## config.mk

```make
export PLATFORM = asap7
export DESIGN_NAME = max_pool_2x2
export DESIGN_NICKNAME = d
export VERILOG_FILES = /design/src/rtl/cnn_pkg.sv /design/src/rtl/pool_line_buf.sv /design/src/rtl/max_pool_2x2.sv
export SDC_FILE = /design/constraint.sdc
export NUM_CORES = 1
export LEC_CHECK = 0
export ABC_AREA = 0
export BUFFER_PORTS_ARGS = -buffer_cell BUFx2_ASAP7_75t_R
export CAP_MARGIN = 25
export CORE_ASPECT_RATIO = 0.7
export CORE_MARGIN = 2
export CORE_UTILIZATION = 45
export CORNER = TC
export DETAILED_ROUTE_END_ITERATION = 10
export HOLD_SLACK_MARGIN = 15.0
export PLACE_DENSITY_LB_ADDON = 0.3
export SETUP_SLACK_MARGIN = 40.0
export SYNTH_ARGS = -nofsm -noshare
export SYNTH_HDL_FRONTEND = slang
export SYNTH_SLANG_ARGS = --single-unit
```

## constraint.sdc

```tcl
# times in ps, capacitances in fF
create_clock -name clk -period 600 [get_ports clk]
set_clock_uncertainty 20 [all_clocks]
set_input_delay 60 -clock clk [delete_from_list [all_inputs] [get_ports clk]]
set_output_delay 60 -clock clk [all_outputs]
set_load 0.5 [all_outputs]
```

## src/rtl/cnn_pkg.sv

```systemverilog
// Shared CNN datapath types: pixel word width, default channel count, signed max helper.
// Pure declarations, no logic and no latency of its own.
// Backpressure: not applicable.
package cnn_pkg;

    localparam int DW = 16;
    localparam int CH = 4;

    typedef logic signed [DW-1:0] pixel_t;

    // Both operands are signed, so this is a two's-complement compare.
    // On a tie either operand is correct; b is returned.
    function automatic pixel_t max2(input pixel_t a, input pixel_t b);
        return (a > b) ? a : b;
    endfunction

endpackage

```

## src/rtl/pool_line_buf.sv

```systemverilog
// Line buffer for one row of horizontal maxima: one write port, one read port.
// Latency: write lands on the next clock edge; read is combinational.
// Backpressure: none, the caller qualifies writes with its own handshake.
//
// Ports:
//   clk        - rising-edge clock
//   i_wr_vld   - write enable
//   i_wr_addr  - write address
//   i_wr_dat   - write data
//   i_rd_addr  - read address
//   o_rd_dat   - read data (asynchronous)
module pool_line_buf #(
    parameter  int DEPTH = 13,
    parameter  int WIDTH = 64,
    localparam int AW    = (DEPTH > 1) ? $clog2(DEPTH) : 1
) (
    input  logic             clk,
    input  logic             i_wr_vld,
    input  logic [AW-1:0]    i_wr_addr,
    input  logic [WIDTH-1:0] i_wr_dat,
    input  logic [AW-1:0]    i_rd_addr,
    output logic [WIDTH-1:0] o_rd_dat
);

    // Contents are deliberately not reset: every entry is rewritten on the
    // even row before the odd row reads it.
    logic [WIDTH-1:0] r_mem [DEPTH];

    always_ff @(posedge clk) begin
        if (i_wr_vld) begin
            r_mem[i_wr_addr] <= i_wr_dat;
        end
    end

    assign o_rd_dat = r_mem[i_rd_addr];

endmodule

```

## src/rtl/max_pool_2x2.sv

```systemverilog
// 2x2 stride-2 max pooling over a raster-order multi-channel feature map.
// Latency: one cycle from the accept of the bottom-right window pixel to valid_out.
// Backpressure: ready = !valid_out || out_ready; the output register holds while stalled.
//
// Ports:
//   clk, reset          - clock, synchronous active-low reset
//   pixel_in, valid_in  - input beat (one pixel of every channel)
//   ready               - input beat is accepted when valid_in && ready
//   pixel_out, valid_out, last_out - pooled pixel, its valid, end-of-frame flag
//   out_ready           - downstream accepts pixel_out this cycle
module max_pool_2x2
    import cnn_pkg::*;
#(
    parameter int IMG_W = 26,
    parameter int IMG_H = 26,
    parameter int CH    = cnn_pkg::CH
) (
    input  logic   clk,
    input  logic   reset,
    input  pixel_t pixel_in [0:CH-1],
    input  logic   valid_in,
    output logic   ready,
    output pixel_t pixel_out [0:CH-1],
    output logic   valid_out,
    input  logic   out_ready,
    output logic   last_out
);

    localparam int CW    = $clog2(IMG_W);
    localparam int RW    = $clog2(IMG_H);
    localparam int LB_D  = IMG_W / 2;
    localparam int LB_AW = (LB_D > 1) ? $clog2(LB_D) : 1;

    if ((IMG_W % 2) != 0 || IMG_W < 2 || (IMG_H % 2) != 0 || IMG_H < 2) begin : g_bad_geometry
        $error("max_pool_2x2: IMG_W and IMG_H must be even and at least 2");
    end

    logic [CW-1:0]      r_col;
    logic [RW-1:0]      r_row;
    logic               r_valid_out;
    logic               r_last_out;
    pixel_t             r_pixel_out [0:CH-1];
    pixel_t             r_pair      [0:CH-1];

    logic               w_accept;
    logic               w_col_end;
    logic               w_row_end;
    logic               w_load;
    logic               w_lb_we;
    logic [LB_AW-1:0]   w_lb_addr;
    logic [CH*DW-1:0]   w_lb_wdat;
    logic [CH*DW-1:0]   w_lb_rdat;
    pixel_t             w_h   [0:CH-1];
    pixel_t             w_win [0:CH-1];

    assign ready     = !r_valid_out || out_ready;
    assign w_accept  = valid_in && ready;
    assign w_col_end = (r_col == CW'(IMG_W - 1));
    assign w_row_end = (r_row == RW'(IMG_H - 1));

    // Odd column closes a horizontal pair; the row parity then decides whether
    // the pair max is parked in the line buffer or finishes a 2x2 window.
    assign w_lb_we   = w_accept && r_col[0] && !r_row[0];
    assign w_load    = w_accept && r_col[0] &&  r_row[0];
    assign w_lb_addr = LB_AW'(r_col >> 1);

    always_comb begin
        w_lb_wdat = '0;
        for (int c = 0; c < CH; c++) begin
            w_h[c]                 = max2(r_pair[c], pixel_in[c]);
            w_win[c]               = max2(pixel_t'(w_lb_rdat[c*DW +: DW]), w_h[c]);
            w_lb_wdat[c*DW +: DW]  = w_h[c];
        end
    end

    pool_line_buf #(
        .DEPTH (LB_D),
        .WIDTH (CH*DW)
    ) u_line_buf (
        .clk       (clk),
        .i_wr_vld  (w_lb_we),
        .i_wr_addr (w_lb_addr),
        .i_wr_dat  (w_lb_wdat),
        .i_rd_addr (w_lb_addr),
        .o_rd_dat  (w_lb_rdat)
    );

    // Raster position; wraps straight into the next frame with no idle cycle.
    always_ff @(posedge clk) begin
        if (!reset) begin
            r_col <= '0;
            r_row <= '0;
        end else if (w_accept) begin
            if (w_col_end) begin
                r_col <= '0;
                r_row <= w_row_end ? '0 : r_row + 1'b1;
            end else begin
                r_col <= r_col + 1'b1;
            end
        end
    end

    // Even-column pixel waiting for its odd-column partner; not reset.
    always_ff @(posedge clk) begin
        if (w_accept && !r_col[0]) begin
            r_pair <= pixel_in;
        end
    end

    // A load can only happen when ready is high, so it never overwrites a
    // stalled result.
    always_ff @(posedge clk) begin
        if (!reset) begin
            r_valid_out <= 1'b0;
            r_last_out  <= 1'b0;
            for (int c = 0; c < CH; c++) begin
                r_pixel_out[c] <= '0;
            end
        end else if (w_load) begin
            r_valid_out <= 1'b1;
            r_last_out  <= w_row_end && w_col_end;
            r_pixel_out <= w_win;
        end else if (out_ready) begin
            r_valid_out <= 1'b0;
            r_last_out  <= 1'b0;
        end
    end

    assign pixel_out = r_pixel_out;
    assign valid_out = r_valid_out;
    assign last_out  = r_last_out;

endmodule

```

==> results of run 1 <==
registers in the layout, indices dropped and copies added, names as in the netlist, named ones only:
signal	flops
u_line_buf.r_mem	832
r_col	5
pixel_out	64
r_row	5
r_pair	64
last_out	1
valid_out	1
area by class of cell:
| type | instances | area, um^2 | area share [%] |
|---|---|---|---|
| multi-input combinational | 3894 | 389 | 48.6 |
| sequential | 976 | 285 | 35.6 |
| timing repair buffer | 686 | 62.7 | 7.84 |
| clock buffer | 76 | 27.3 | 3.41 |
| inverter | 551 | 24.3 | 3.04 |
| tap | 311 | 9.07 | 1.13 |
| clock inverter | 17 | 2.52 | 0.315 |
| timing repair inverter | 1 | 0.0875 | 0.0109 |
where the power goes:
| group | internal [mW] | leakage (nW) | switching, mW |
|---|---|---|---|
| combinational | 0.886 | 543 | 0.864 |
| clock | 1.03 | 46.0 | 0.717 |
| sequential | 2.21 | 216 | 0.122 |
| total | 4.12 | 804 | 1.70 |
tightest hold or removal path, stage by stage:
cell and delay, ps:
BUFx2 15, BUFx2 19, NAND2x1 27, NAND2x1 12
AND3x1 18
worst max path at each step:
stage | start | endpoint | slack [ps] | cells past startpoint
after floorplan | r_pair[45]$_DFFE_PP_ | pixel_out[37]$_SDFFE_PN0P_ | 40 | 14
after global placement | pixel_in[27] | pixel_out[26]$_SDFFE_PN0P_ | 9 | 15
after detailed placement | pixel_in[27] | pixel_out[25]$_SDFFE_PN0P_ | 8 | 15
after CTS | register | pixel_out[43]$_SDFFE_PN0P_ | 39 | 14
after global routing | register | pixel_out[13]$_SDFFE_PN0P_ | 21 | 13
final | register | pixel_out[10]$_SDFFE_PN0P_ | 23 | 13
routing by layer:
metal	track usage [%]	routed length (um)	vias to the layer above
M1	-	-	20300
M2	27.8	7550	30100
M3	20.6	8430	3346
M4	1.77	1950	237
M5	1.23	321	2
M6	0	0	2
M7	0	2	-
logic make-up (layout without fill, tap and decap cells):
family / Yosys count / in the layout / synth area share, %
AOI/OAI and AO/OA: 1881 / 1881 / 27.4
adders and majority gates: 26 / 26 / 0.465
buffers and inverters: 1049 / 1331 / 8.39
and+or+nand+nor: 1891 / 1894 / 23.0
xor gates and xnor gates: 93 / 93 / 2.05
DFF: 976 / 976 / 38.8
cell usage after synthesis, types with 73 or more instances:
master       n  area [um^2]
OA21x2     852         87.0
AOI21x1     73         8.51
OR3x1      218         19.1
NOR2x1     147         12.9
AND3x1     116         10.1
AND2x2     226         19.8
BUFx2      461         33.6
NAND2x1   1004         87.8
DFFHQNx1   976          285
INVx1      551         24.1
OA211x2    405         47.2
AO21x1     386         33.8
timing repair:
item                                    4_1_cts  5_1_grt
pin swaps                                    12       20
hold buffers                                244        0
setup buffers                                37       29
hold endpoints to repair                    129        0
cloned                                        9        3
resized for setup                            60       31
endpoints found under the setup margin       60       60
==> metrics.cfg, run 1 <==
[synthesis]
postSynthRegisterBits = 976
yosysSeqAreaShare_pct = 38.8
asyncSetResetFlopFracSynth_pct = 0
synth_nets = 5984
syn-instance-count = 5916
yosys_warnings = 1
post_synth_num_cell_types = 49
synth-main-ff-cell = DFFHQNx1
synthesis.area_per_instance_um2 = 0.124
netlist_area_um2 = 734

[route]
detail_route.drc_violations = 0
first_pass_iters = 4
totalWireLength_um = 18300
number_of_nets_still_failing_antenna_checks_after_routing = 0
drt-vias-per-instance = 8.29
initialDrtViolationCount = 1426
route.detailed.wl_per_inst_um = 2.80
dr_total_vias = 54000

[sta]
setup_violations = 0
grt_setup_unrepaired = yes
layout_worst_path_cycle_share_pct = 96.1
finalWorstPathRequiredPeriod_ps = 577
drv_slew = 0
fin_hold_ws_ps = 24.1
max-slew-margin-rel_pct = 31.1
hold_violations = 0
maxClockFrequency_mhz = 1730
timing_worst_slew_pin_value_ps = 220
finalSetupTns_ps = 0
final_critical_path_setup_slack_ps = 23.2

[critical_path]
path_delay_family = simple AND/OR/NAND/NOR gates
crit_arrival_ps = 638
worst-r2r-cell-count = 13
timing.critical_path.slowest_stage_cell = DFFHQNx3
cp_cell_sequence = BUFx12f, BUFx10, OA211x2, OR3x1, AND3x1, AO21x1, XNOR2x2, AND4x1, AND5x2, AO211x2, BUFx6f, AND4x1, AO221x2
r2r_setup_slk_ps = 23
cp_max_fo = 37
worst_path_most_repeated_cell = AND4x1
timing.critical_path.buf_inv = 3
crit_type = register to register
endpoint_required_time_on_the_critical_path_ps = 661
timing.critical_path.to_type = register
setup.worst_path.start_class = register
worst_r2r_endpoint = pixel_out[10]$_SDFFE_PN0P_
cpPeakStageDelay_ps = 83

[job]
max_cap_violations = 0

[layout]
num_antenna_cells = 0
areaGrowthSynthToFinish_pct = 8.90
fin_area_um2 = 800
layout.cells.non_filler = 6512
most-common-layout-cells = NAND2x1 (1,003), DFFHQNx1 (970), OA21x2 (852), INVx1 (546), OA211x2 (405)
final_core_utilization_pct = 49.5
final_layout_size_suffix_gt1_share_pct = 40.8
layout.filler_cells = 7826
most_frequent_standard_cell_in_the_layout_excluding_fill_and_tap_cells = NAND2x1
design.final.nets = 6229

[placement]
port_buffers = 134
post-place-cells = 6097
placedInstanceArea_um2 = 741
globalplace.congestion = 0.583
detailedPlace.worstSlack_ps = 7.99
dp_hpwl_um = 11300

[floorplanning]
floorplan.rows = 124
floorplan.die.height_um = 37.8
core_area_um2 = 1610
fp.dieArea_um2 = 1980
i_o_pin_total = 135
fp.dieW_um = 52.3
starting_utilization_of_the_core_area_pct = 45.5

[clock_network]
clk_root_buffer_cell = BUFx16f
clock_sinks = 976
cts.path.max_buffers = 3
tritoncts_clock_tree = built
clock_insertion_delay_at_the_later_pin_of_the_skew_report_ps = 97
numCtsBuffers = 51
cts.reportedPaths.clkPinSlew_ps = 20
h-tree-depth = 2

[power_and_ir_drop]
fin_total_pwr_mw = 5.83
ir_drop_mv = 4.43
power_per_standard_cell_area_nw_per_um2 = 7290
power.static_leakage_nw = 804

[min_path]
worst_min_delay_path_category = input pin to register
timing.hold.worst.start = valid_in
min_delay_path_depth = 5
hold_end = r_col[0]$_SDFFE_PN0P_

[global_route]
grt_pass1_vias = 45900
grt_start_max_net_pins = 100
global_route_total_overflow = 0
grt_first_pass_wirelength_um = 26900
grt_use_total_pct = 10.6

[status]
status = finished clean

No activity file was read; power rests on OpenSTA's default activity.
==> run 2: changes to the inputs <==
Clock period 600 ps to 730 ps, I/O delays scaled along.
==> run 2 against run 1 <==
Compared with the run above: routed wire length decreased by 2.4%; sequential power decreased by 18%; worst hold slack improved by 2.6 ps; critical path depth decreased by 1; non-clock buffer count decreased by 230; register-to-register slack improved by 35 ps; global-route usage decreased by 0.22 points; via count decreased by 2.4%; core utilization decreased by 1.7 points; combinational power decreased by 25%; largest cell class unchanged.
==> metrics.cfg, run 2 (synthesized netlist as in run 1, its figures left out) <==
[status]
status = finished clean

[layout]
final_core_utilization_pct = 47.8
most-common-layout-cells = NAND2x1 (1,003), DFFHQNx1 (972), OA21x2 (852), INVx1 (547), OA211x2 (405)
reg_area_um2 = 285
num_antenna_cells = 0
largest_register_ff_count = 832
layout.filler_cells = 7962
multi_input_gate_area_um2 = 388
top_register = u_line_buf.r_mem
areaGrowthSynthToFinish_pct = 5.09
design.final.nets = 5995
most_frequent_standard_cell_in_the_layout_excluding_fill_and_tap_cells = NAND2x1
final_layout_size_suffix_gt1_share_pct = 38.1

[global_route]
grt_start_max_net_pins = 113
grt_use_total_pct = 10.4
grt_first_pass_wirelength_um = 26300
global_route_total_overflow = 0
grt_pass1_vias = 44900

[route]
dr_total_vias = 52700
drt-vias-per-instance = 8.40
number_of_nets_still_failing_antenna_checks_after_routing = 0
detail_route.drc_violations = 0
route.detailed.wl_per_inst_um = 2.84
totalWireLength_um = 17800
first_pass_iters = 4
initialDrtViolationCount = 1302

[critical_path]
cp.depth = 12
cp_cell_sequence = BUFx10, OA211x2, OR3x1, AND3x1, AO21x1, NAND3x1, OA211x2, AND4x1, AND4x1, AOI21x1, NAND2x2, AO221x2
timing.critical_path.slowest_stage_cell = DFFHQNx3
endpoint_required_time_on_the_critical_path_ps = 786
worst-r2r-cell-count = 12
timing.critical_path.to_type = register
crit_arrival_ps = 728
cpPeakStageDelay_ps = 94
worst_r2r_endpoint = pixel_out[29]$_SDFFE_PN0P_
setup.worst_path.start_class = register
timing.critical_path.buf_inv = 1
r2r_setup_slk_ps = 58
cp_max_fo = 112
path_delay_family = compound AO/OA/AOI/OAI gates
worst_setup_path_endpoint = pixel_out[29]$_SDFFE_PN0P_
crit_type = register to register

[floorplanning]
i_o_pin_total = 135
floorplan.rows = 124
fp.dieArea_um2 = 1980
fp.dieW_um = 52.3
floorplan.die.height_um = 37.8
core_area_um2 = 1610
starting_utilization_of_the_core_area_pct = 45.5

[sta]
finalWorstPathRequiredPeriod_ps = 672
grt_setup_unrepaired = no
fin_hold_ws_ps = 26.7
finalSetupTns_ps = 0
maxClockFrequency_mhz = 1490
setup_violations = 0
max-slew-margin-rel_pct = 14.8
timing_worst_slew_pin_value_ps = 273
drv_slew = 0
layout_worst_path_cycle_share_pct = 92.0
hold_violations = 0

[clock_network]
tritoncts_clock_tree = built
post-cts-setup-buffers = 0
cts.reportedPaths.clkPinSlew_ps = 19
clock_sinks = 976
h-tree-depth = 2
numCtsBuffers = 51
clock_insertion_delay_at_the_later_pin_of_the_skew_report_ps = 97
clk_root_buffer_cell = BUFx16f
cts.path.max_buffers = 3

[job]
max_cap_violations = 0

[power_and_ir_drop]
power.static_leakage_nw = 756
power_per_standard_cell_area_nw_per_um2 = 5950
ir_drop_mv = 3.34

[placement]
globalplace.congestion = 0.584
port_buffers = 134
dp_hpwl_um = 10900

[min_path]
worst_min_delay_path_category = input pin to register

[run 2: stage by stage]
step / setup slack [ps] / std cells / instance area (um^2) / total power, mW
after floorplan: 157 / 5916 / 734 / 3.11
after global placement: 56.8 / 5993 / 730 / 3.24
after detailed placement: 49.6 / 5993 / 730 / 3.24
after CTS: 70.8 / 6276 / 771 / 4.59
after global routing: 53.8 / 6277 / 772 / 4.70
final: 58.3 / 6277 / 772 / 4.59
[run 2: repair_timing]
action | in CTS | in global routing
hold buffers | 191 | 0
resized for setup | 0 | 1
setup endpoints to repair | 0 | 16
hold endpoints to repair | 78 | 0
[run 2: worst reg2reg max path, stage delays in order, from the launching register on]
cell and delay, ps:
DFFHQNx3 94, BUFx10 48, OA211x2 122, OR3x1 30, AND3x1 27, AO21x1 37, NAND3x1 22, OA211x2 29
AND4x1 40, AND4x1 36, AOI21x1 41, NAND2x2 57, AO221x2 51
[run 2: power by group]
part           switching (mW)  internal (mW)  total (mW)
Combinational           0.670          0.639        1.31
Sequential              0.104           1.81        1.92
Clock                   0.581          0.780        1.36
[run 2: worst min path at each step]
stage	from	to	slack (ps)	cells past startpoint
after detailed placement	u_line_buf.r_mem[2][4]$_DFFE_PP_	u_line_buf.r_mem[2][4]$_DFFE_PP_	36	1
after CTS	pixel_in[42]	r_pair[42]$_DFFE_PP_	15	4
after global placement	u_line_buf.r_mem[2][4]$_DFFE_PP_	u_line_buf.r_mem[2][4]$_DFFE_PP_	35	1
after floorplan	u_line_buf.r_mem[2][4]$_DFFE_PP_	u_line_buf.r_mem[2][4]$_DFFE_PP_	33	1
final	pixel_in[42]	r_pair[42]$_DFFE_PP_	27	4
after global routing	pixel_in[44]	r_pair[44]$_DFFE_PP_	20	4
[run 2: cell type report]
cell class	instances	share of cell area (%)
clock buffers	75	3.27
clock inverters	17	0.278
inverters	551	3.14
multi-input cells	3891	50.3
flip-flops and latches	976	36.9
well taps	311	1.18
repair buffers	456	4.94
[run 2: metal layers]
metal	track usage [%]	up-vias	wire length [um]
M4	1.66	282	1740
M3	20.4	3052	8290
M5	1.42	4	359
M7	0	-	0
M1	-	19800	-
M6	0	0	3
M2	26.9	29600	7420
==> run 3: changes to the inputs <==
Clock period 730 ps to 560 ps, I/O delays scaled along.
==> run 3 against run 2 <==
Compared with the run above: the run now ends with setup timing unresolved; worst hold slack got worse by 3.1 ps; global-route usage increased by 0.13 points; core utilization increased by 2.5 points; combinational power increased by 50%; register-to-register slack got worse by 79 ps; largest cell class unchanged.
==> metrics.cfg, run 3 (synthesized netlist as in run 1, its figures left out) <==
[floorplanning]
core_area_um2 = 1610
i_o_pin_total = 135
fp.dieArea_um2 = 1980
floorplan.rows = 124
floorplan.die.height_um = 37.8
fp.dieW_um = 52.3
starting_utilization_of_the_core_area_pct = 45.5

[global_route]
grt_use_total_pct = 10.5
grt_first_pass_wirelength_um = 26700
global_route_total_overflow = 0
grt_start_max_net_pins = 78
grt_pass1_vias = 46200

[critical_path]
timing.critical_path.slowest_stage_cell = DFFHQNx3
cpPeakStageDelay_ps = 88
worst_path_most_repeated_cell = AND4x1
cp_cell_sequence = BUFx12f, OA211x2, OR3x1, AND3x1, AO21x2, NAND3x1, AND5x1, AND4x1, BUFx3, NAND2x1, OA22x2, BUFx6f, AND4x1, AO221x1
setup.worst_path.start_class = register
endpoint_required_time_on_the_critical_path_ps = 626
timing.critical_path.to_type = register
cp.depth = 14
cp_max_fo = 42
timing.critical_path.buf_inv = 3
worst_r2r_endpoint = pixel_out[55]$_SDFFE_PN0P_
worst-r2r-cell-count = 14
path_delay_family = simple AND/OR/NAND/NOR gates
r2r_setup_slk_ps = -21
crit_arrival_ps = 647
crit_type = register to register

[sta]
maxClockFrequency_mhz = 1720
fin_hold_ws_ps = 23.6
setup_violations = 56
timing_worst_slew_pin_value_ps = 224
hold_violations = 0
grt_setup_unrepaired = yes
finalSetupTns_ps = -587
finalWorstPathRequiredPeriod_ps = 581
max-slew-margin-rel_pct = 30.1
layout_worst_path_cycle_share_pct = 104
final_critical_path_setup_slack_ps = -21.1
drv_slew = 0

[route]
initialDrtViolationCount = 1281
dr_total_vias = 54600
totalWireLength_um = 18300
number_of_nets_still_failing_antenna_checks_after_routing = 0
dr_wl_m3_um = 8360
route.detailed.wl_per_inst_um = 2.76
drt-vias-per-instance = 8.24
first_pass_iters = 4
wl_m2_um = 7510
dr_wl_m4_um = 2060
detail_route.drc_violations = 0

[placement]
placedInstanceArea_um2 = 757
port_buffers = 134
detailedPlace.worstSlack_ps = -17.7
dp_hpwl_um = 11600
globalplace.congestion = 0.577
post-place-cells = 6251

[min_path]
worst_min_delay_path_category = input pin to register
min_delay_path_depth = 5
timing.hold.worst.start = pixel_in[42]
hold_end = r_pair[42]$_DFFE_PP_

[layout]
final_core_utilization_pct = 50.3
largest_register_ff_count = 832
top_register = u_line_buf.r_mem
num_antenna_cells = 0
final_layout_size_suffix_gt1_share_pct = 42.0
fin_area_um2 = 812
layout.filler_cells = 7800
areaGrowthSynthToFinish_pct = 10.6
layout.cells.non_filler = 6628
most-common-layout-cells = NAND2x1 (998), DFFHQNx1 (972), OA21x2 (852), INVx1 (546), OA211x2 (405)
design.final.nets = 6346
reg_area_um2 = 285
most_frequent_standard_cell_in_the_layout_excluding_fill_and_tap_cells = NAND2x1
multi_input_gate_area_um2 = 389

[job]
max_cap_violations = 0

[clock_network]
tritoncts_clock_tree = built
clk_root_buffer_cell = BUFx16f
h-tree-depth = 2
clock_sinks = 976
cts.reportedPaths.clkPinSlew_ps = 19
clock_insertion_delay_at_the_later_pin_of_the_skew_report_ps = 97
numCtsBuffers = 51
cts.path.max_buffers = 3

[power_and_ir_drop]
power.static_leakage_nw = 827
fin_total_pwr_mw = 6.25
power_per_standard_cell_area_nw_per_um2 = 7700
ir_drop_mv = 7.48

[status]
violations = setup timing
status = finished, violations left

-- run 3: cell count changes in the layout (fill, tap and decap cells not counted), moves of 5 or more --
cell,previous run,this run
BUFx4f,9,19
BUFx3,90,306
AO21x1,386,367
BUFx6f,33,80
AO21x2,2,21
NAND2x2,3,11
BUFx12f,0,21
INVx3,9,2
BUFx2,333,379
NAND2x1,1003,998
-- run 3: worst reg2reg max path: stages, from the launching register on --
cell      delay, ps
DFFHQNx3         88
BUFx12f          31
OA211x2         100
OR3x1            31
AND3x1           19
AO21x2           33
NAND3x1          20
AND5x1           45
AND4x1           36
BUFx3            21
NAND2x1           9
OA22x2           40
BUFx6f           28
AND4x1           20
AO221x1          32
-- run 3: metal layers --
metal / vias to the layer above / share of wire, % / global-route usage [%]
M5: 2 / 2.1 / 1.42
M7: - / 0 / 0
M6: 0 / 0.027 / 0.0309
M1: 20500 / - / -
M4: 270 / 11 / 1.83
M2: 30400 / 41 / 27.4
M3: 3402 / 46 / 20.4
-- run 3: final cells by class --
| cell class | count | area share (%) |
|---|---|---|
| tap | 311 | 1.12 |
| multi-input combinational | 3894 | 48.0 |
| timing repair buffer | 804 | 9.45 |
| clock buffer | 82 | 3.25 |
| clock inverter | 10 | 0.185 |
| inverter | 551 | 2.99 |
| sequential | 976 | 35.1 |
-- run 3: what timing repair did --
item,in CTS,in global routing
setup endpoints to repair,60,60
gates cloned,5,17
pin swaps,15,29
hold endpoints to repair,101,0
gates resized for setup,31,64
hold buffers,235,0
setup buffers,9,19
-- run 3: worst max path at each step --
stage / startpoint / to / slack (ps)
2_1_floorplan: r_pair[22]$_DFFE_PP_ / pixel_out[24]$_SDFFE_PN0P_ / 2
3_3_place_gp: pixel_in[6] / pixel_out[14]$_SDFFE_PN0P_ / -13
6_report: register / pixel_out[55]$_SDFFE_PN0P_ / -21
3_5_place_dp: pixel_in[6] / pixel_out[12]$_SDFFE_PN0P_ / -18
4_1_cts: register / pixel_out[10]$_SDFFE_PN0P_ / -1
5_1_grt: register / pixel_out[55]$_SDFFE_PN0P_ / -42
-- run 3: power by group --
group	internal [mW]	switching, mW	leakage [nW]	total (mW)
Sequential	2.37	0.126	215	2.49
Combinational	1.02	0.946	568	1.96
Clock	1.05	0.750	43.3	1.80
Total	4.43	1.82	827	6.25
